==> config.mk <==
export PLATFORM = asap7
export DESIGN_NAME = exec_ctrl
export DESIGN_NICKNAME = d
export VERILOG_FILES = /design/src/rtl/exec_ctrl_pkg.sv /design/src/rtl/exec_ctrl_sat_cnt.sv /design/src/rtl/exec_ctrl.sv
export SDC_FILE = /design/constraint.sdc
export NUM_CORES = 1
export LEC_CHECK = 0
export BUFFER_PORTS_ARGS = -buffer_cell BUFx2_ASAP7_75t_R
export CORE_MARGIN = 1
export CORE_UTILIZATION = 56
export CORNER = BC
export DETAILED_ROUTE_END_ITERATION = 7
export PLACE_DENSITY = 0.82
export SLEW_MARGIN = 20
export SYNTH_ARGS = -nofsm -noshare
export SYNTH_HDL_FRONTEND = slang
export SYNTH_SLANG_ARGS = --single-unit
==> constraint.sdc <==
# times in ps, capacitances in fF
create_clock -name clk -period 290 [get_ports clk]
set_input_delay 87 -clock clk [delete_from_list [all_inputs] [get_ports clk]]
set_output_delay 87 -clock clk [all_outputs]
set_load 3 [all_outputs]
==> src/rtl/exec_ctrl_pkg.sv <==
// exec_ctrl_pkg
//   Shared definitions for the run/step/pause sequencer:
//     - state_t    : FSM state encodings, also exported on exec_ctrl.state
//     - STAT_*     : Y86-64 status codes seen on stat_in / latched on stat_out
//     - fault_code : maps a non-AOK status to the code latched on entry to STOP
package exec_ctrl_pkg;

    typedef enum logic [2:0] {
        ST_IDLE  = 3'd0,
        ST_RUN   = 3'd1,
        ST_STEP  = 3'd2,
        ST_PAUSE = 3'd3,
        ST_STOP  = 3'd4
    } state_t;

    localparam logic [2:0] STAT_AOK = 3'd1;
    localparam logic [2:0] STAT_HLT = 3'd2;
    localparam logic [2:0] STAT_ADR = 3'd3;
    localparam logic [2:0] STAT_INS = 3'd4;
    localparam logic [2:0] STAT_TMO = 3'd5;

    // Real fault codes pass through; anything undefined (0, 5-7) is
    // reported as an invalid instruction.
    function automatic logic [2:0] fault_code(input logic [2:0] s);
        case (s)
            STAT_HLT, STAT_ADR, STAT_INS: fault_code = s;
            default:                      fault_code = STAT_INS;
        endcase
    endfunction

endpackage

==> src/rtl/exec_ctrl_sat_cnt.sv <==
// exec_sat_cnt
//   Saturating up-counter: increments on inc, sticks at all-ones.
//   Ports:
//     clk   in  1  clock
//     rst_n in  1  synchronous active-low clear
//     inc   in  1  increment request
//     q     out W  count value
module exec_sat_cnt #(
    parameter int W = 32
) (
    input  logic         clk,
    input  logic         rst_n,
    input  logic         inc,
    output logic [W-1:0] q
);

    logic [W-1:0] q_reg;

    always_ff @(posedge clk) begin
        if (!rst_n) begin
            q_reg <= '0;
        end else if (inc && (q_reg != {W{1'b1}})) begin
            q_reg <= q_reg + 1'b1;
        end
    end

    assign q = q_reg;

endmodule

==> src/rtl/exec_ctrl.sv <==
// exec_ctrl
//   Run/step/pause sequencer for the single-cycle Y86-64 core. cpu_en gates
//   every architectural write; the FSM stops the core on any non-AOK status
//   and keeps retired-instruction and active-cycle counters.
//   Optional feature: define EXEC_WDOG_EN to add an enabled-cycle watchdog
//   that stops a run after WDOG_CYCLES enabled cycles with status TMO (5).
//   Ports:
//     clk, rst_n                    clock, synchronous active-low reset
//     run_req, step_req, halt_req   execution requests
//     stat_in  [2:0]                status of the instruction executing now
//     cpu_en                        core write enable (RUN or STEP)
//     state    [2:0]                current FSM state (state_t encoding)
//     stat_out [2:0]                latched final status, 1 until stopped
//     done                          pulse in the first STOP cycle
//     retired  [CNT_W-1:0]          AOK enabled cycles, saturating
//     cycles   [CNT_W-1:0]          cycles in RUN/STEP/PAUSE, saturating
module exec_ctrl
    import exec_ctrl_pkg::*;
#(
    parameter int CNT_W       = 32,
    parameter int WDOG_CYCLES = 1024
) (
    input  logic             clk,
    input  logic             rst_n,
    input  logic             run_req,
    input  logic             step_req,
    input  logic             halt_req,
    input  logic [2:0]       stat_in,
    output logic             cpu_en,
    output logic [2:0]       state,
    output logic [2:0]       stat_out,
    output logic             done,
    output logic [CNT_W-1:0] retired,
    output logic [CNT_W-1:0] cycles
);

    state_t     state_reg, state_next;
    logic [2:0] stat_reg, stat_next;
    logic       done_reg;
    logic       fault;
    logic       timeout;

    assign cpu_en = (state_reg == ST_RUN) || (state_reg == ST_STEP);
    assign fault  = (stat_in != STAT_AOK);

`ifdef EXEC_WDOG_EN
    localparam int              WDOG_W    = $clog2(WDOG_CYCLES + 1);
    localparam logic [WDOG_W-1:0] WDOG_LAST = WDOG_W'(WDOG_CYCLES - 1);

    logic [WDOG_W-1:0] wdog_q;
    logic              wdog_clr;
    logic              wdog_rst_n;

    // Launch from IDLE/PAUSE restarts the budget. Derived from the request
    // inputs rather than state_next so there is no loop through timeout.
    assign wdog_clr   = ((state_reg == ST_IDLE) || (state_reg == ST_PAUSE)) &&
                        (run_req || step_req);
    assign wdog_rst_n = rst_n && !wdog_clr;

    exec_sat_cnt #(.W(WDOG_W)) u_wdog (
        .clk   (clk),
        .rst_n (wdog_rst_n),
        .inc   (cpu_en),
        .q     (wdog_q)
    );

    // wdog_q counts enabled cycles already completed, so the cycle ending
    // at this edge is the WDOG_CYCLES-th when wdog_q == WDOG_CYCLES-1.
    assign timeout = cpu_en && (wdog_q >= WDOG_LAST);
`else
    logic unused_wdog;
    assign unused_wdog = (WDOG_CYCLES == 0);
    assign timeout     = 1'b0;
`endif

    always_comb begin
        state_next = state_reg;
        stat_next  = stat_reg;
        case (state_reg)
            ST_IDLE, ST_PAUSE: begin
                if (run_req)       state_next = ST_RUN;
                else if (step_req) state_next = ST_STEP;
            end
            ST_RUN, ST_STEP: begin
                // A real fault wins over both the watchdog and halt_req.
                if (fault) begin
                    state_next = ST_STOP;
                    stat_next  = fault_code(stat_in);
                end else if (timeout) begin
                    state_next = ST_STOP;
                    stat_next  = STAT_TMO;
                end else if ((state_reg == ST_STEP) || halt_req) begin
                    state_next = ST_PAUSE;
                end
            end
            ST_STOP: state_next = ST_STOP;
            default: state_next = ST_IDLE;
        endcase
    end

    always_ff @(posedge clk) begin
        if (!rst_n) begin
            state_reg <= ST_IDLE;
            stat_reg  <= STAT_AOK;
            done_reg  <= 1'b0;
        end else begin
            state_reg <= state_next;
            stat_reg  <= stat_next;
            done_reg  <= (state_next == ST_STOP) && (state_reg != ST_STOP);
        end
    end

    // Counter 0: retired instructions; counter 1: active cycles.
    // Both stop naturally in STOP since neither increment is asserted there.
    logic [1:0]       cnt_inc;
    logic [CNT_W-1:0] cnt_q [2];

    assign cnt_inc[0] = cpu_en && (stat_in == STAT_AOK);
    assign cnt_inc[1] = cpu_en || (state_reg == ST_PAUSE);

    genvar gi;
    generate
        for (gi = 0; gi < 2; gi++) begin : g_cnt
            exec_sat_cnt #(.W(CNT_W)) u_cnt (
                .clk   (clk),
                .rst_n (rst_n),
                .inc   (cnt_inc[gi]),
                .q     (cnt_q[gi])
            );
        end
    endgenerate

    assign state    = state_reg;
    assign stat_out = stat_reg;
    assign done     = done_reg;
    assign retired  = cnt_q[0];
    assign cycles   = cnt_q[1];

endmodule

==> summary.md, run 1 <==
| Metric | Value |
|---|---|
| Outcome | `complete, no violations` |
| Sequential share of power | `52.5%` |
| Worst-path clk slew | `24 ps` |
| Syn nets | `439` |
| Total routed wirelength | `1.02 mm` |
| Fmax achieved | `3860 MHz` |
| Slowest CP cell | `DFFHQNx1` |
| Initial DRC count | `137` |
| Critical Path Sink Type | `primary output` |
| Post-DP HPWL | `768 um` |
| Max reg flops | `64` |
| P&R area growth vs syn | `17.3%` |
| Clock Latency Late Sink | `47 ps` |
| CTS tree | `done` |
| Switching share of power | `23.0%` |
| 1st-pass router iterations | `4` |
| Final ANT Viol Nets | `0` |
| Ys Warns | `1` |
| Buffers on Ports | `79` |
| Pint | `560 uW` |
| Psw | `167 uW` |
| Post-CTS Resized | `0` |
| Diodes inserted | `0` |
| Vias per inst | `6.93` |
| Die ar. | `138 um^2` |
| Hold Slack | `39.6 ps` |
| RSZ-0062 raised after global routing | `no` |
| Fill count | `508` |
| Die Y | `11.7 um` |
| DRC Markers | `0` |
| Comb pwr share | `8.1%` |
| Crit path cell chain | `XOR2x2, AND2x2, BUFx2` |
| Routed wire length per instance | `1.74 um` |
| Count of cell types in the netlist | `31` |
| Htree depth | `3` |
| Post-Layout Inst Area | `62.4 um^2` |
| Final Max Slew Viols | `0` |
| Most common cell after layout, fill and taps aside | `BUFx2` |
| GR Overflow Total | `0` |
| Share of cells above drive strength 1 | `35.4%` |
| Global-route wire length before repair | `1.64 mm` |
| Syn Std Cell Area | `53.2 um^2` |
| Final TNS setup | `0 ps` |
| I/O pin cnt | `80` |
| CTS Buf Count | `9` |
| Crit Path Class | `register to primary output` |
| Routed vias | `4065` |
| Setup bufs post-CTS | `0` |
| Post-synthesis register bit count | `71` |
| Period utilization | `89.4%` |
| Worst Hold Class | `register to register` |
| Most frequent cells in the layout | `BUFx2, INVx1, DFFHQNx1, AND3x1` |
| Final Wtd Congestion | `0.560` |
| Leak | `39.8 nW` |
| Synthesized instance count | `431` |
| Skew final | `4.66 ps` |
| Sequential cell area | `20.7 um^2` |
| Hold-fix buffers at CTS | `0` |
| Clock sinks | `71` |
| CTS Root Cell | `BUFx2` |
| Vias in the first global route | `3688` |
| Largest net degree at the start of global routing | `65` |
| Crit path time final | `259 ps` |
| Max_slew headroom | `58.7%` |
| Core ar. | `91.9 um^2` |
| Max cap viols | `0` |
| CP max FO | `5` |
| Critical Path Max Stage Delay | `57 ps` |
| Core Rows | `35` |
| Register area share after synthesis | `38.9%` |
| Layout Nets | `520` |
| Placement Cell Area | `60.5 um^2` |
| Worst IR Drop VDD | `3890 uV` |
| Final Util | `68.0%` |
| Startpoint Class | `register` |
| Worst EP required | `203 ps` |
| Avg Cell Area, Syn | `0.124 um^2` |
| Total GRT Usage | `9.05%` |
| Worst EP arrival | `172 ps` |
| Max clock buf depth | `2` |
| Final hold viol count | `0` |
| Area of the multi-input gates | `28.0 um^2` |
| Die Span X | `11.7 um` |
| Starting density of the core | `58.0%` |
| # setup viols final | `0` |
| Clk pwr share | `39.4%` |
| Power per Cell Area | `11600 nW/um^2` |
| Worst Tran Pin Value | `132 ps` |
## critical path, delay by kind of cell (launching register included)
kind	cells	cell delay, ps
and+or+nand+nor	1	18
DFF	1	57
buffers and inverters	1	18
xor gates and xnor gates	1	33
## Yosys cell counts (all sizes together)
| master | number | area [um^2] |
|---|---|---|
| INV | 80 | 3.51 |
| DFFHQN | 71 | 20.7 |
| OR4 | 35 | 3.67 |
| AND3 | 34 | 2.97 |
| OR3 | 33 | 2.99 |
| AND2 | 23 | 2.01 |
| OAI21 | 19 | 2.22 |
| NAND2 | 18 | 1.57 |
| XNOR2 | 17 | 2.78 |
| BUF | 14 | 1.05 |
| AO21 | 12 | 1.05 |
| OR2 | 12 | 1.05 |
| OR5 | 11 | 1.28 |
| NOR2 | 10 | 0.875 |
| OA211 | 10 | 1.17 |
| OA21 | 10 | 1.02 |
| NOR3 | 8 | 1.28 |
| AND5 | 3 | 0.350 |
| AOI211 | 3 | 0.525 |
| AND4 | 2 | 0.204 |
| OAI22 | 2 | 0.292 |
| AO22 | 1 | 0.131 |
| AO31 | 1 | 0.233 |
| AOI21 | 1 | 0.117 |
| XOR2 | 1 | 0.160 |
## per-stage QoR
stage | std cells | setup slack, ps | power, mW
final | 587 | 30.7 | 0.727
after CTS | 587 | 30.0 | 0.730
after floorplan | 431 | 43.5 | 0.442
after global placement | 571 | 18.1 | 0.455
after global routing | 587 | 24.0 | 0.744
after detailed placement | 571 | 16.4 | 0.456
## layer usage
layer,vias up,wire [um],track usage (%),share of wire [%]
M7,-,0,0,0
M6,0,0,0,0
M5,0,43,3.36,4.2
M4,45,118,3.39,12
M3,282,457,16.5,45
M2,2112,402,21.4,39
M1,1626,-,-,-
## path summary, 6_finish.rpt
path	start	endpoint	cells past startpoint	slack, ps
hold / removal	g_cnt[0].u_cnt.q[31]	g_cnt[0].u_cnt.q[31]	1	40
setup reg to reg	g_cnt[1].u_cnt.q[17]	g_cnt[1].u_cnt.q[22]	6	39
hold reg to reg	g_cnt[0].u_cnt.q[31]	g_cnt[0].u_cnt.q[31]	1	40
setup / recovery	state[1]	cpu_en	3	31
## cell type report
type,instances,share of cell area [%]
clock buffers,16,3.11
inverters,80,5.63
multi-input cells,266,44.8
flip-flops and latches,71,33.2
well taps,70,3.27
repair buffers,84,10.0
## power by group through the flow
| stage | logic, mW | registers, mW | clock network (mW) |
|---|---|---|---|
| floorplan | 0.0460 | 0.396 | 0 |
| global placement | 0.0582 | 0.397 | 0 |
| detailed placement | 0.0586 | 0.397 | 0 |
| CTS | 0.0588 | 0.382 | 0.289 |
| global route | 0.0611 | 0.382 | 0.300 |
| finish | 0.0587 | 0.382 | 0.286 |
## cells by family after synthesis
group	share of synthesized area [%]
flops	38.9
compound gates	12.7
simple gates	34.3
xor+xnor	5.53
buf+inv	8.57
(Power assumes the default switching activity.)
==> inputs of run 2 (changes only) <==
==> constraint.sdc (replaced) <==
# times in ps, capacitances in fF
create_clock -name clk -period 290 [get_ports clk]
set_input_delay 14.5 -clock clk [delete_from_list [all_inputs] [get_ports clk]]
set_output_delay 14.5 -clock clk [all_outputs]
set_load 3 [all_outputs]
==> summary.md, run 2 (synthesis gave the netlist of run 1 again) <==
| Metric | Value |
|---|---|
| CTS tree | `done` |
| Die ar. | `138 um^2` |
| Max reg flops | `64` |
| Slowest CP cell | `OR5x1` |
| Worst Hold Class | `input port to register` |
| Htree depth | `3` |
| Max_slew headroom | `61.8%` |
| Worst EP arrival | `302 ps` |
| Final Max Slew Viols | `0` |
| Leak | `38.6 nW` |
| Worst R2R Path Depth | `6` |
| Sequential cell area | `20.7 um^2` |
| Period utilization | `92.1%` |
| Final Wtd Congestion | `0.570` |
| Pre-CTS setup slack | `26.8 ps` |
| Clock sinks | `71` |
| Outcome | `complete, no violations` |
| Die Span X | `11.7 um` |
| Fmax achieved | `3750 MHz` |
| Fill count | `525` |
| Starting density of the core | `58.0%` |
| Fin worst setup slack | `23.0 ps` |
| Routed wire length per instance | `1.78 um` |
| CTS Root Cell | `BUFx2` |
| Buffers on Ports | `79` |
| Worst IR Drop VDD | `3350 uV` |
| Hold Slack | `3.26 ps` |
| Layout Nets | `520` |
| Post-DP HPWL | `790 um` |
| Critical Path Max Stage Delay | `58 ps` |
| CTS Buf Count | `9` |
| Worst-path clk slew | `24 ps` |
| GR Overflow Total | `0` |
| Total routed wirelength | `1.05 mm` |
| Power per Cell Area | `10600 nW/um^2` |
| Most frequent cells in the layout | `BUFx2, INVx1, DFFHQNx1, AND3x1` |
| CP max FO | `11` |
| P&R area growth vs syn | `15.8%` |
| Worst EP required | `325 ps` |
| Crit path time final | `267 ps` |
| Total GRT Usage | `9.33%` |
| Crit path cell chain | `XNOR2x1, OR5x1, OR3x2, OR3x2, OR5x1, OAI21x1` |
| Die Y | `11.7 um` |
| Skew final | `4.39 ps` |
| Routed vias | `4026` |
| Worst Tran Pin Value | `122 ps` |
| Vias in the first global route | `3753` |
| 1st-pass router iterations | `4` |
| Core ar. | `91.9 um^2` |
| I/O pin cnt | `80` |
| Area of the multi-input gates | `28.0 um^2` |
| Post-CTS Resized | `0` |
| RSZ-0062 raised after global routing | `no` |
| Share of cells above drive strength 1 | `35.3%` |
| Largest net degree at the start of global routing | `65` |
| Final ANT Viol Nets | `0` |
| Cell depth of the worst min-delay path | `3` |
| Vias per inst | `6.87` |
| Max clock buf depth | `2` |
| Clock Latency Late Sink | `46 ps` |
| Crit Path Class | `register to register` |
| Critical Path Sink Type | `register` |
| DRC Markers | `0` |
| Startpoint Class | `register` |
| Diodes inserted | `0` |
| Final TNS setup | `0 ps` |
| Most common cell after layout, fill and taps aside | `BUFx2` |
| Core Rows | `35` |
| Final hold viol count | `0` |
| Initial DRC count | `71` |
| # setup viols final | `0` |
| Max cap viols | `0` |
| Global-route wire length before repair | `1.71 mm` |
[run 2: changes by cell type in the layout (fill, tap and decap cells not counted), sizes merged]
| cell | change |
|---|---|
| BUF | -1 |
[run 2: metrics by stage]
stage	util [%]	total power, mW	instances	cell area, um^2
2_1_floorplan	-	0.442	431	53.2
3_3_place_gp	65.4	0.454	567	60.1
6_report	67.1	0.655	586	61.7
3_5_place_dp	65.4	0.455	567	60.1
5_1_grt	67.1	0.669	586	61.7
4_1_cts	67.1	0.656	586	61.7
[run 2: layer usage]
layer,wire (um),part of all wire (%),up-vias,global-route usage [%]
M5,45,4.3,2,3.21
M1,-,-,1624,-
M3,467,45,237,17.2
M7,0,0,-,0
M6,0,0,0,0
M2,417,40,2108,22.1
M4,115,11,55,3.51
[run 2: what timing repair did]
item,4_1_cts,5_1_grt
hold buffers,4,0
hold endpoints to repair,3,0
setup buffers,0,0
[run 2: path summary, 6_finish.rpt]
check / slack, ps / endpoint / start
worst max-delay path: 23 / g_cnt[0].u_cnt.q[30] / state[1]
worst min-delay path: 3 / done / stat_in[1]
worst max register to register: 23 / g_cnt[0].u_cnt.q[30] / state[1]
worst min register to register: 39 / g_cnt[0].u_cnt.q[31] / g_cnt[0].u_cnt.q[31]
[run 2: area by class of cell]
class,count,area share [%]
sequential,71,33.6
tap,70,3.31
clock buffer,15,2.10
timing repair buffer,84,9.96
multi-input combinational,266,45.4
inverter,80,5.70
[run 2: worst max-delay path, delay by kind of cell (launching register included)]
family          cells  cell delay (ps)
compound gates      1                7
xor+xnor            1               24
flops               1               54
simple gates        4              169
[run 2: power breakdown]
group          switching, mW  internal (mW)
logic                 0.0326         0.0271
clock network          0.123         0.0900
registers            0.00636          0.375
==> inputs of run 3 (changes only) <==
--- a/config.mk
+++ b/config.mk
@@ -11,6 +11,7 @@
 export CORNER = BC
 export DETAILED_ROUTE_END_ITERATION = 7
 export PLACE_DENSITY = 0.82
+export SETUP_SLACK_MARGIN = 50.0
 export SLEW_MARGIN = 20
 export SYNTH_ARGS = -nofsm -noshare
 export SYNTH_HDL_FRONTEND = slang
==> summary.md, run 3 (synthesis gave the netlist of run 1 again) <==
| Metric | Value |
|---|---|
| CTS Root Cell | `BUFx2` |
| P&R area growth vs syn | `19.0%` |
| Routed vias | `4107` |
| Area of the multi-input gates | `28.1 um^2` |
| Worst EP required | `325 ps` |
| Slowest CP cell | `DFFHQNx1` |
| Detail Route M4 WL | `118 um` |
| Period utilization | `82.9%` |
| Die ar. | `138 um^2` |
| Max cap viols | `0` |
| Crit path depth | `6` |
| DRC Markers | `0` |
| Hold Path Sink | `state[1]` |
| Total power | `659 uW` |
| Max clock buf depth | `2` |
| CP dominant cell by count | `OR3x2` |
| Clock Latency Late Sink | `46 ps` |
| Core Rows | `35` |
| Diodes inserted | `0` |
| Reg-to-reg endpoint | `g_cnt[0].u_cnt.q[30]` |
| Worst EP arrival | `276 ps` |
| Pre-CTS setup slack | `26.8 ps` |
| Power per Cell Area | `10400 nW/um^2` |
| Cell depth of the worst min-delay path | `4` |
| Core ar. | `91.9 um^2` |
| RSZ-0062 raised after global routing | `yes` |
| Fill count | `522` |
| Worst Tran Pin Value | `133 ps` |
| Buffers on Ports | `79` |
| Sequential cell area | `20.8 um^2` |
| Largest net degree at the start of global routing | `65` |
| 1st-pass router iterations | `4` |
| Final Max Slew Viols | `0` |
| Worst-path clk slew | `26 ps` |
| Crit path time final | `240 ps` |
| Routed wire length per instance | `1.77 um` |
| Critical R2R Launch | `g_cnt[0].u_cnt.q[1]` |
| Die Y | `11.7 um` |
| Total GRT Usage | `9.38%` |
| Initial DRC count | `48` |
| Outcome | `complete, no violations` |
| Leak | `41.6 nW` |
| Clock sinks | `71` |
| DP Cell Count | `567` |
| Final Util | `68.9%` |
| Final TNS setup | `0 ps` |
| Max reg flops | `64` |
| Max_slew headroom | `58.6%` |
| Final Wtd Congestion | `0.570` |
| Hold Slack | `1.14 ps` |
| Total routed wirelength | `1.06 mm` |
| Fmax achieved | `4160 MHz` |
| Post-Layout Inst Area | `63.3 um^2` |
| Global-route wire length before repair | `1.72 mm` |
| Crit Path Class | `register to register` |
| Final ANT Viol Nets | `0` |
| Post-DP HPWL | `790 um` |
| Most common cell after layout, fill and taps aside | `BUFx2` |
| WL M3 | `473 um` |
| Critical Path Sink Type | `register` |
| Worst R2R Path Depth | `6` |
| Startpoint Class | `register` |
| Crit path cell chain | `OR4x2, OR3x2, OR3x2, OR3x2, OR5x1, OAI21x1` |
| # setup viols final | `0` |
| Worst IR Drop VDD | `3350 uV` |
| Fin worst setup slack | `49.6 ps` |
| Layout Nets | `535` |
| Skew final | `4.26 ps` |
| Die Span X | `11.7 um` |
| Vias in the first global route | `3771` |
| Hold_sp | `run_req` |
| CTS Buf Count | `9` |
| Final hold viol count | `0` |
| Crit path buf inv count | `0` |
| Htree depth | `3` |
| Worst Hold Class | `input port to register` |
| I/O pin cnt | `80` |
| Most frequent cells in the layout | `BUFx2, INVx1, DFFHQNx1, AND3x1, OR3x1` |
| Share of cells above drive strength 1 | `39.4%` |
| CP delay by family, top | `simple AND/OR/NAND/NOR gates` |
| Vias per inst | `6.83` |
| GR Overflow Total | `0` |
| CTS tree | `done` |
| Placement Cell Area | `60.1 um^2` |
| Critical Path Max Stage Delay | `50 ps` |
| CP max FO | `6` |
| Flop-to-flop setup slack | `50 ps` |
| M2 WL | `423 um` |
| Starting density of the core | `58.0%` |
| Layout Cells excl Fill | `601` |
[run 3: cell count changes in the layout (fill, tap and decap cells not counted)]
cell      change
OR5x1         -1
DFFHQNx1      -7
BUFx3        +15
OR4x2         +1
OR4x1         -1
AND4x1        -1
BUFx6f        +1
AND3x1        -2
AND3x2        +1
AND3x4        +1
DFFHQNx2      +7
BUFx2         -1
AND4x2        +1
OR5x2         +1
[run 3: worst max path at each step]
stage,start,endpoint,slack (ps)
final,g_cnt[0].u_cnt.q[1],g_cnt[0].u_cnt.q[30],50
after global routing,g_cnt[0].u_cnt.q[1],g_cnt[0].u_cnt.q[30],45
after CTS,state[2],g_cnt[0].u_cnt.q[30],47
after detailed placement,state[1],g_cnt[0].u_cnt.q[30],27
after global placement,state[1],g_cnt[0].u_cnt.q[30],30
after floorplan,g_cnt[0].u_cnt.q[1],g_cnt[0].u_cnt.q[30],57
[run 3: cell type report]
type	count	area share, %
timing repair buffer	99	11.9
clock buffer	15	2.05
sequential	71	32.9
multi-input combinational	266	44.4
tap	70	3.22
inverter	80	5.55
[run 3: routing by layer]
metal | up-vias | track usage [%] | share of wire [%]
M1 | 1655 | - | -
M2 | 2155 | 22.3 | 40
M3 | 246 | 17.2 | 45
M4 | 51 | 3.51 | 11
M5 | 0 | 3.21 | 4.2
M6 | 0 | 0 | 0
M7 | - | 0 | 0
[run 3: tightest hold or removal path, stage by stage]
cell    delay (ps)
BUFx2           11
INVx1            5
AND3x1          11
OA21x2          16
[run 3: report_power, final]
part           internal [mW]  switching, mW
Sequential             0.376        0.00489
Combinational         0.0302         0.0349
Clock                 0.0900          0.123
[run 3: timing repair]
action / in CTS / in global routing
hold buffers: 3 / 0
setup endpoints to repair: 20 / 14
resized for setup: 5 / 8
pin swaps: 2 / 8
setup buffers: 4 / 12
endpoints found under the hold margin: 3 / 0
